--- config.mk ---
export PLATFORM = asap7
export DESIGN_NAME = ones_stream_gen
export DESIGN_NICKNAME = d
export VERILOG_FILES = /design/src/rtl/ones_gen_pkg.sv /design/src/rtl/ones_gen_pend_buf.sv /design/src/rtl/ones_stream_gen.sv
export SDC_FILE = /design/constraint.sdc
export NUM_CORES = 1
export LEC_CHECK = 0
export BUFFER_PORTS_ARGS = -buffer_cell BUFx2_ASAP7_75t_R
export CAP_MARGIN = 20
export CORE_ASPECT_RATIO = 0.6
export CORE_MARGIN = 3
export CORE_UTILIZATION = 45
export CORNER = BC
export DETAILED_ROUTE_END_ITERATION = 7
export PLACE_DENSITY = 0.7
export RECOVER_POWER = 25
export SKIP_LAST_GASP = 1
export SLEW_MARGIN = 20
export SYNTH_ARGS = -nofsm -noshare
export SYNTH_HDL_FRONTEND = slang
export SYNTH_HIERARCHICAL = 1
export SYNTH_MINIMUM_KEEP_SIZE = 0
export SYNTH_SLANG_ARGS = --single-unit
--- constraint.sdc ---
# times in ps, capacitances in fF
create_clock -name clk -period 465 [get_ports clk]
set_input_delay 93 -clock clk [delete_from_list [all_inputs] [get_ports clk]]
set_output_delay 93 -clock clk [all_outputs]
set_load 3 [all_outputs]
--- src/rtl/ones_gen_pkg.sv ---
// Shared types and default sizing for the serial ones-stream generator.
package ones_gen_pkg;

    localparam int ONES_CNT_W     = 4;
    localparam int ONES_FRAME_LEN = 15;

    typedef enum logic [1:0] {
        IDLE       = 2'd0,
        EMIT_ONES  = 2'd1,
        EMIT_ZEROS = 2'd2
    } gen_state_t;

endpackage

--- src/rtl/ones_gen_pend_buf.sv ---
// One-entry holding register. It queues the next frame's count while a frame is
// being emitted. A pop and a push in the same cycle leave the new value held
// and keep the buffer full.
module ones_gen_pend_buf #(
    parameter int W = 4
) (
    input  logic         clk,
    input  logic         rst,
    input  logic         push_valid,
    output logic         push_ready,
    input  logic [W-1:0] push_data,
    input  logic         pop,
    output logic [W-1:0] pop_data,
    output logic         full
);

    logic         full_q, full_d;
    logic [W-1:0] data_q, data_d;

    assign push_ready = !full_q;
    assign pop_data   = data_q;
    assign full       = full_q;

    // Next-state: a pop empties the entry, and a push (applied after it) refills it.
    always_comb begin
        full_d = full_q;
        data_d = data_q;
        if (pop) begin
            full_d = 1'b0;
        end
        if (push_valid && push_ready) begin
            full_d = 1'b1;
            data_d = push_data;
        end
    end

    // Entry storage with synchronous reset.
    always_ff @(posedge clk) begin
        if (rst) begin
            full_q <= 1'b0;
            data_q <= '0;
        end else begin
            full_q <= full_d;
            data_q <= data_d;
        end
    end

endmodule

--- src/rtl/ones_stream_gen.sv ---
// Serial ones-stream generator. Each accepted count produces one FRAME_LEN-bit
// frame: count leading 1s, then 0s. The FSM state names the bit being produced
// this cycle. The output registers present that bit one cycle later, so every
// registered output (including busy) is aligned with the data it describes.
module ones_stream_gen
    import ones_gen_pkg::*;
#(
    parameter int CNT_W     = ONES_CNT_W,
    parameter int FRAME_LEN = ONES_FRAME_LEN
) (
    input  logic             clk,
    input  logic             rst,
    input  logic             load_valid,
    output logic             load_ready,
    input  logic [CNT_W-1:0] load_count,
    output logic             data,
    output logic             data_valid,
    output logic             frame_start,
    output logic             frame_end,
    output logic             busy,
    output logic [CNT_W-1:0] ones_tally
);

    localparam int            PW       = $clog2(FRAME_LEN + 1);
    localparam logic [PW-1:0] LAST_POS = PW'(FRAME_LEN - 1);

    // A frame must be able to hold the largest requested count.
    generate
        if (FRAME_LEN < 1 || FRAME_LEN < (2 ** CNT_W) - 1) begin : g_bad_frame_len
            $error("ones_stream_gen: FRAME_LEN must be >= 1 and >= 2**CNT_W-1");
        end
    endgenerate

    gen_state_t       state_q, state_d;
    logic [PW-1:0]    ones_rem_q, ones_rem_d;
    logic [PW-1:0]    pos_q, pos_d;
    logic             data_q, data_d;
    logic             data_valid_q, data_valid_d;
    logic             frame_start_q, frame_start_d;
    logic             frame_end_q, frame_end_d;
    logic             busy_q, busy_d;
    logic [CNT_W-1:0] tally_q, tally_d;

    logic             pend_full;
    logic             pend_push_valid;
    logic             pend_push_ready;
    logic             pend_pop;
    logic [CNT_W-1:0] pend_count;

    logic             accept;
    logic             frame_done;
    logic             slot_free;
    logic             bypass;
    logic             take_pend;
    logic             launch;
    logic [CNT_W-1:0] next_count;

    assign load_ready = pend_push_ready;
    assign accept     = load_valid && load_ready;

    // The active registers can take a new count when idle or on a frame's last bit.
    // A new count goes straight to them only if nothing is already queued.
    // Otherwise it is parked in the pending entry.
    assign frame_done      = (state_q != IDLE) && (pos_q == LAST_POS);
    assign slot_free       = (state_q == IDLE) || frame_done;
    assign bypass          = slot_free && !pend_full && accept;
    assign take_pend       = frame_done && pend_full;
    assign launch          = bypass || take_pend;
    assign next_count      = take_pend ? pend_count : load_count;
    assign pend_push_valid = accept && !bypass;
    assign pend_pop        = take_pend;

    ones_gen_pend_buf #(
        .W(CNT_W)
    ) u_pend (
        .clk       (clk),
        .rst       (rst),
        .push_valid(pend_push_valid),
        .push_ready(pend_push_ready),
        .push_data (load_count),
        .pop       (pend_pop),
        .pop_data  (pend_count),
        .full      (pend_full)
    );

    // FSM and counter next-state. A launch overrides the step and starts the next
    // frame at bit 0, which gives gap-free back-to-back frames.
    always_comb begin
        state_d    = state_q;
        ones_rem_d = ones_rem_q;
        pos_d      = pos_q;
        unique case (state_q)
            EMIT_ONES: begin
                ones_rem_d = ones_rem_q - PW'(1);
                pos_d      = pos_q + PW'(1);
                if (ones_rem_q == PW'(1)) begin
                    state_d = EMIT_ZEROS;
                end
                if (pos_q == LAST_POS) begin
                    state_d = IDLE;
                end
            end
            EMIT_ZEROS: begin
                pos_d = pos_q + PW'(1);
                if (pos_q == LAST_POS) begin
                    state_d = IDLE;
                end
            end
            default: begin
            end
        endcase
        if (launch) begin
            ones_rem_d = PW'(next_count);
            pos_d      = '0;
            state_d    = (next_count != '0) ? EMIT_ONES : EMIT_ZEROS;
        end
    end

    // Output decodes of the bit being produced this cycle, registered next edge.
    always_comb begin
        data_d        = (state_q == EMIT_ONES);
        data_valid_d  = (state_q != IDLE);
        frame_start_d = (state_q != IDLE) && (pos_q == '0);
        frame_end_d   = (state_q != IDLE) && (pos_q == LAST_POS);
        busy_d        = (state_q != IDLE) || pend_full;
        tally_d       = tally_q;
        if (state_q == EMIT_ONES) begin
            tally_d = tally_q + CNT_W'(1);
        end
    end

    // State, counters and registered outputs. Reset abandons any frame in flight.
    always_ff @(posedge clk) begin
        if (rst) begin
            state_q       <= IDLE;
            ones_rem_q    <= '0;
            pos_q         <= '0;
            data_q        <= 1'b0;
            data_valid_q  <= 1'b0;
            frame_start_q <= 1'b0;
            frame_end_q   <= 1'b0;
            busy_q        <= 1'b0;
            tally_q       <= '0;
        end else begin
            state_q       <= state_d;
            ones_rem_q    <= ones_rem_d;
            pos_q         <= pos_d;
            data_q        <= data_d;
            data_valid_q  <= data_valid_d;
            frame_start_q <= frame_start_d;
            frame_end_q   <= frame_end_d;
            busy_q        <= busy_d;
            tally_q       <= tally_d;
        end
    end

    assign data        = data_q;
    assign data_valid  = data_valid_q;
    assign frame_start = frame_start_q;
    assign frame_end   = frame_end_q;
    assign busy        = busy_q;
    assign ones_tally  = tally_q;

endmodule
==> results of run 1 <==
## power by group
group          internal (µW)  switching, µW
Clock                   14.0           24.0
Combinational           81.9           74.8
Sequential               115           26.4
## layout by cell type, fill, tap and decap left out, types with 6 or more instances in the layout
cell | synthesis | final
AND2x2 | 8 | 8
AO21x1 | 6 | 6
DFFHQNx1 | 24 | 24
INVx1 | 22 | 22
NAND2x1 | 6 | 7
AOI21x1 | 6 | 6
BUFx2 | 1 | 19
AND3x1 | 15 | 15
OA21x2 | 7 | 7
OR3x1 | 7 | 7
## worst reg2reg max path, stage delays in order, from the launching register on
cell and delay, ps:
DFFHQNx1 77, INVx1 31, NAND2x2 23, OR2x6 25
INVx8 7, AND2x4 14, OR3x2 26, AOI21x1 8
## per-layer routing
layer | wire [µm] | vias to the layer above
M1 | - | 504
M2 | 130 | 641
M3 | 137 | 49
M4 | 34 | 11
M5 | 11 | 0
M6 | 0 | 0
M7 | 0 | -
## cells by family after synthesis
family	count (synthesis)
XOR/XNOR	8
buffers and inverters	29
AND/OR/NAND/NOR	57
flip-flops	24
AO/OA/AOI/OAI	26
## worst max path at each step
stage                     slack [ps]       endpoint   startpoint  depth (start not counted)
final                            228     load_ready  u_pend/full                          1
after CTS                        228     load_ready  u_pend/full                          1
after global routing             222     load_ready  u_pend/full                          1
after detailed placement         245  ones_rem_q[1]  u_pend/full                          7
after global placement           249     state_q[0]   load_valid                          6
after floorplan                  261  ones_rem_q[0]   load_valid                          6
## flip-flops by register name, summed over array words and instances, names as in the netlist, 2 cells and up
name,flops
state_q,2
ones_rem_q,4
u_pend/pop_data,4
ones_tally,4
pos_q,4
## metrics by stage
stage                     setup WS, ps  std cells  power (µW)  hold slack (ps)  area (µm²)
after floorplan                    261        144         296             41.2        18.4
after global placement             249        189         302             42.7        19.9
after detailed placement           245        189         304             43.1        19.9
after CTS                          228        193         340             41.7        20.2
after global routing               222        193         348             44.2        20.1
final                              228        193         337             41.6        20.1
## final cells by class
cell class                      count  share of cell area, %
Clock buffer                        4                   1.66
Multi-Input combinational cell     91                   47.1
Inverter                           24                   5.79
Timing Repair Buffer               16                   5.79
Tap cell                           34                   4.92
Sequential cell                    24                   34.7
==> results.txt, run 1 <==
Nets -> 167
fin crit share -> 50.9%
first-pass GRT wire length -> 505 µm
most frequent cell after synthesis -> DFFHQNx1
RSZ-0062 raised after global routing -> no
cell area power density -> 16700 nW/µm²
IO Port Bufs -> 16
FF+latch area -> 7.00 µm²
CTS tree -> done
num ports -> 17
drt first pass iters -> 2
max-cap violation count -> 0
Routability Congestion -> 0.470
later-pin clock latency in the skew report -> 37 ps
hold buffers post-CTS -> 0
area leader, netlist -> DFFHQNx1
share of layout cells above drive strength 1 -> 37.1%
Hold EP -> frame_start
Reg2Reg Setup Slack -> 246 ps
post-synthesis compound-gate area fraction -> 15.3%
Util after Layout -> 53.5%
r2r endpoint -> state_q[0]
Final Setup Violations -> 0
crit start category -> flip-flop
largest family of logic cells by synthesized area -> simple AND/OR/NAND/NOR gates
Synth top area share -> 38.1%
largest cells by area after synthesis -> DFFHQNx1, AND3x1, INVx1
drc violations -> 0
Synth Instances -> 144
Clock Sinks -> 24
clk buf depth -> 2
post-synthesis sequential area ratio -> 38.1%
Filler cells -> 209
clk_skew -> 3.61 ps
CP Class -> reg2out
CP peak stage delay -> 75 ps
1st-iter DRT viols -> 12
DIE AREA -> 156 µm²
CP max-delay cell -> DFFHQNx1
minimum clock period -> 237 ps
Worst Hold Class -> reg2reg
TNS Setup -> 0 ps
Die Span X -> 14.2 µm
post-synthesis xor/xnor area fraction -> 7.06%
Rel. slew slack -> 73.0%
simple-gate share of the synthesized area -> 29.6%
Floorplan Core Area -> 37.7 µm²
Post-Route WL -> 313 µm
Leak -> 0.0130 µW
TritonCTS Buffers -> 3
H-tree levels -> 1
ant diodes -> 0
predominant post-synthesis flop cell -> DFFHQNx1
fmax -> 4220 MHz
Netlist cell types -> 31
worst hold start -> pos_q[3]
Initial Utilization -> 48.8%
Worst Path Buf+Inv -> 1
Setup Buffers After CTS -> 0
vias in the first global route -> 1131
total grt overflow -> 0
most common library cells after synthesis -> DFFHQNx1, INVx1, AND3x1
crit-path cells -> BUFx2
Avg WL per Cell -> 1.62 µm
Mapped Nets -> 151
Area growth syn-to-layout -> 9.68%
worst slew pin tran -> 86.5 ps
Worst VDD drop -> 0.00358 V
Setup crit end kind -> primary output
GRT Max-Usage Layer -> M2
yosys warns -> 33
outcome -> finished, final reports clean
Syn Area/Cell -> 0.128 µm²
Site Rows -> 17
Worst Path Required -> 372 ps
root buffer cell -> BUFx2
PostCTS Resize Cnt -> 0
GR Util M2 -> 5.48%
Antenna Nets Post-Route -> 0
multi-input logic area -> 9.49 µm²
routing usage on M3 -> 4.44%
vias per cell -> 6.24
DIE HEIGHT -> 10.9 µm
Worst-path clk slew -> 30 ps
Yosys reg bits -> 24
HPWL after detailed placement -> 261 µm
final hold vios -> 0
reg2reg path depth -> 7
largest net degree at the start of global routing -> 15
M4 Use GR -> 1.47%
ys async rst share -> 0%
critical path's top delay family -> flip-flops
hold path cells -> 1
FF-to-FF Start -> u_pend/full
Arrival @ worst endpoint -> 144 ps
Via Count -> 1205
Post-Syn Area -> 18.4 µm²
Total Routing Usage GR -> 2.51%
post-synthesis adder-cell area fraction -> 0%
Max FO, Critical Path -> 14
Final Slew Violations -> 0
No activity file was read; power rests on OpenSTA's default activity.
==> run 2, diff against run 1 <==
Settings changed: ABC_AREA from default to 1.
Clock period 465 ps to 226 ps, I/O delays scaled along.
==> results.txt, run 2 <==
Antenna Nets Post-Route -> 0
final hold vios -> 0
largest net degree at the start of global routing -> 15
yosys warns -> 33
HPWL after detailed placement -> 290 µm
most frequent cell after synthesis -> INVx1
Netlist cell types -> 26
clk_skew -> 3.89 ps
Die Span X -> 14.8 µm
area leader, netlist -> DFFHQNx1
Worst Path Buf+Inv -> 1
Final Slew Violations -> 0
Setup crit end kind -> flip-flop
IO Port Bufs -> 16
max-cap violation count -> 0
Total Routing Usage GR -> 2.57%
vias in the first global route -> 1234
Reg2Reg Setup Slack -> 17 ps
RSZ-0062 raised after global routing -> no
Filler cells -> 224
Area growth syn-to-layout -> 10.2%
Post-Syn Area -> 20.7 µm²
Hold EP -> u_pend/pop_data[1]
Synth top area share -> 33.8%
drc violations -> 0
later-pin clock latency in the skew report -> 38 ps
Avg WL per Cell -> 1.50 µm
post-synthesis sequential area ratio -> 33.8%
total grt overflow -> 0
fin crit share -> 92.4%
PostCTS Resize Cnt -> 0
Routability Congestion -> 0.538
fmax -> 4790 MHz
DIE AREA -> 166 µm²
Syn Area/Cell -> 0.120 µm²
outcome -> finished, final reports clean
vias per cell -> 5.70
largest cells by area after synthesis -> DFFHQNx1, AOI21x1, NAND2x1
first-pass GRT wire length -> 544 µm
clk buf depth -> 2
Most common cell on crit path -> AND2x2
commonest non-fill, non-tap cells in the layout -> INVx1, DFFHQNx1, NAND2x1, BUFx2, AOI21x1
CTS tree -> done
Site Rows -> 18
critical path's top delay family -> simple AND/OR/NAND/NOR gates
drt first pass iters -> 2
ant diodes -> 0
Worst-path clk slew -> 33 ps
hold buffers post-CTS -> 0
CP max-delay cell -> DFFHQNx1
worst hold start -> load_count[1]
Floorplan Core Area -> 42.3 µm²
cell area power density -> 31900 nW/µm²
Util after Layout -> 54.0%
worst hold slack -> 21.5 ps
Final Setup Violations -> 0
Clock Sinks -> 24
most common cell after layout, fill and taps aside -> INVx1
minimum clock period -> 209 ps
TNS Setup -> 0 ps
TritonCTS Buffers -> 3
Worst VDD drop -> 0.00730 V
ys async rst share -> 0%
Nets -> 200
crit start category -> flip-flop
r2r endpoint -> pos_q[3]
Leak -> 0.0140 µW
Arrival @ worst endpoint -> 239 ps
num ports -> 17
1st-iter DRT viols -> 9
worst slew pin tran -> 77.8 ps
crit-path cells -> INVx1, OR2x2, NAND2x2, AND3x1, AND2x2, XOR2x2, AND2x2
Post-Route WL -> 343 µm
Worst Path Required -> 256 ps
Mapped Nets -> 180
most common library cells after synthesis -> INVx1, DFFHQNx1, NAND2x1
Via Count -> 1300
predominant post-synthesis flop cell -> DFFHQNx1
Design Power -> 729 µW
root buffer cell -> BUFx2
CP Class -> reg2reg
Worst Hold Class -> in2reg
Yosys reg bits -> 24
share of layout cells above drive strength 1 -> 29.7%
Rel. slew slack -> 75.7%
Max FO, Critical Path -> 6
reg2reg path depth -> 7
hold path cells -> 3
CP peak stage delay -> 53 ps
H-tree levels -> 1
Initial Utilization -> 49.0%
DIE HEIGHT -> 11.3 µm
FF-to-FF Start -> state_q[1]
Setup Buffers After CTS -> 0
Synth Instances -> 173
[run 2: worst max-delay path by stage]
stage / startpoint / endpoint / slack, ps / cells past startpoint
floorplan: u_pend/full / state_q[1] / 0.7 / 11
global placement: state_q[1] / pos_q[3] / 30 / 7
detailed placement: state_q[1] / pos_q[3] / 25 / 7
CTS: state_q[1] / pos_q[3] / 24 / 7
global route: state_q[1] / pos_q[3] / 12 / 7
finish: state_q[1] / pos_q[3] / 17 / 7
[run 2: logic make-up (layout without fill, tap and decap cells)]
kind of cell              count (synthesis)  count (layout)  share of synthesized area, %
buffers and inverters                    49              68                          13.9
and+or+nand+nor                          62              62                          31.0
xor gates and xnor gates                  3               3                          2.32
AOI/OAI and AO/OA                        35              35                          19.0
DFF                                      24              24                          33.8
[run 2: through the flow]
step           setup slack [ps]  instances  instance area [µm²]
5_1_grt                    12.2        228                 22.8
3_5_place_dp               24.6        224                 22.6
3_3_place_gp               30.4        224                 22.6
6_report                   17.1        228                 22.8
4_1_cts                    24.3        228                 22.8
2_1_floorplan             0.736        173                 20.7
[run 2: layout make-up]
cell class | count | area, µm² | share of cell area [%]
Clock buffer | 3 | 0.219 | 0.958
Tap cell | 36 | 1.05 | 4.60
Multi-Input combinational cell | 100 | 10.8 | 47.5
Clock inverter | 1 | 0.0729 | 0.319
Timing Repair Buffer | 20 | 1.52 | 6.64
Sequential cell | 24 | 7.01 | 30.7
Inverter | 44 | 2.11 | 9.26
[run 2: per-layer routing]
metal	up-vias	global-route usage (%)	wire, µm
M1	567	-	-
M2	660	5.99	155
M3	61	4.17	135
M4	12	1.34	32
M5	0	1.11	20
M6	0	0	0
M7	-	0	0
[run 2: tightest hold or removal path: stages]
cell	delay, ps
BUFx2	12
NAND3x1	9
AOI21x1	7
[run 2: power breakdown]
part | total [µW] | leakage (µW) | internal, µW | switching (µW)
Combinational | 370 | 0.00984 | 149 | 221
Sequential | 284 | 0.00396 | 246 | 38.0
Clock | 74.2 | 0.000179 | 20.9 | 53.3
Total | 729 | 0.0140 | 416 | 313
==> run 3, diff against run 2 <==
Settings changed: ABC_AREA 1 to default.
==> results.txt, run 3 (synthesized netlist as in run 1, its figures left out) <==
Die Span X -> 14.2 µm
Worst VDD drop -> 0.00820 V
Worst Hold Class -> in2reg
worst slew pin tran -> 67.3 ps
Filler cells -> 194
drt first pass iters -> 2
Inst Count DP -> 191
Floorplan Core Area -> 37.7 µm²
vias per cell -> 6.31
Area growth syn-to-layout -> 10.6%
total grt overflow -> 0
share of layout cells above drive strength 1 -> 37.9%
Post-Route WL -> 323 µm
outcome -> finished, final reports clean
TritonCTS Buffers -> 3
ant diodes -> 0
final hold vios -> 0
post-route insts no fill -> 195
first-pass GRT wire length -> 514 µm
minimum clock period -> 201 ps
1st-iter DRT viols -> 30
fin crit share -> 88.8%
Arrival @ worst endpoint -> 229 ps
Routability Congestion -> 0.481
DIE AREA -> 156 µm²
Worst-path clk slew -> 30 ps
routed length on M3 -> 134 µm
CTS tree -> done
DIE HEIGHT -> 10.9 µm
Sw Ratio -> 37.3%
Final Slew Violations -> 0
largest net degree at the start of global routing -> 15
H-tree levels -> 1
Leak -> 0.0133 µW
HPWL after detailed placement -> 265 µm
Clock power frac -> 11.1%
Clock Sinks -> 24
IO Port Bufs -> 16
crit start category -> flip-flop
crit-path cells -> NAND2x1, AO21x1, AND3x1, AND2x2, OA21x2
M2 wire length -> 144 µm
max-cap violation count -> 0
Setup Buffers After CTS -> 0
CP peak stage delay -> 57 ps
clk buf depth -> 2
drc violations -> 0
internal power -> 439 µW
clk_skew -> 3.42 ps
commonest non-fill, non-tap cells in the layout -> DFFHQNx1, INVx1, BUFx2
num ports -> 17
vias in the first global route -> 1074
routed length on M4 -> 29 µm
Via Count -> 1231
Antenna Nets Post-Route -> 0
Final Setup Violations -> 0
share of power burned in registers -> 39.6%
Total Routing Usage GR -> 2.54%
Site Rows -> 17
later-pin clock latency in the skew report -> 37 ps
Setup crit end kind -> flip-flop
fmax -> 4980 MHz
Worst Path Required -> 255 ps
Max FO, Critical Path -> 9
CP max-delay cell -> DFFHQNx1
cell area power density -> 34500 nW/µm²
Net Sw Power -> 261 µW
Avg WL per Cell -> 1.66 µm
Initial Utilization -> 48.8%
CP Class -> reg2reg
hold buffers post-CTS -> 0
RSZ-0062 raised after global routing -> no
PostCTS Resize Cnt -> 0
TNS Setup -> 0 ps
Nets -> 169
Rel. slew slack -> 79.0%
Comb pwr share -> 49.3%
root buffer cell -> BUFx2
most common cell after layout, fill and taps aside -> DFFHQNx1
## run 3: through the flow
step / total power, µW / worst slack, ps / util [%] / hold WS, ps / area [µm²]
global placement: 630 / 34.5 / 53.2 / 43.2 / 20.0
global route: 725 / 21.7 / 53.9 / 10.9 / 20.3
CTS: 707 / 32.2 / 54.1 / 12.6 / 20.4
detailed placement: 633 / 30.8 / 53.2 / 44.1 / 20.0
finish: 700 / 25.3 / 53.9 / 12.5 / 20.3
floorplan: 609 / 26.1 / - / 39.9 / 18.4
## run 3: power groups by stage
stage          logic, µW  registers, µW  clock network [µW]
6_report             345            277                78.1
5_1_grt              360            280                84.7
4_1_cts              348            279                79.8
3_5_place_dp         348            286                   0
3_3_place_gp         345            285                   0
2_1_floorplan        327            283                   0
## run 3: routing by layer
layer	GRT usage (%)	up-vias	part of all wire [%]
M1	-	509	-
M2	6.22	656	45
M3	3.83	58	41
M4	1.39	8	9.0
M5	1.12	0	4.3
M6	0	0	0
M7	0	-	0
## run 3: worst paths after layout
path | endpoint | from | cells past startpoint | slack (ps)
worst max-delay path | u_pend/full | state_q[0] | 5 | 25
worst min-delay path | state_q[0] | rst | 2 | 13
worst max register to register | u_pend/full | state_q[0] | 5 | 25
worst min register to register | frame_start | pos_q[3] | 1 | 43
## run 3: final cells by class
cell class              instances  area (µm²)  area share (%)
repair buffers                 18        1.34            6.60
multi-input cells              91        9.49            46.7
well taps                      34       0.991            4.88
clock buffers                   4       0.335            1.65
flip-flops and latches         24        7.00            34.4
inverters                      24        1.17            5.74
## run 3: critical path, delay by kind of cell, from the launching register on
kind | cells | cell delay (ps)
compound gates | 2 | 35
flops | 1 | 57
simple gates | 3 | 97
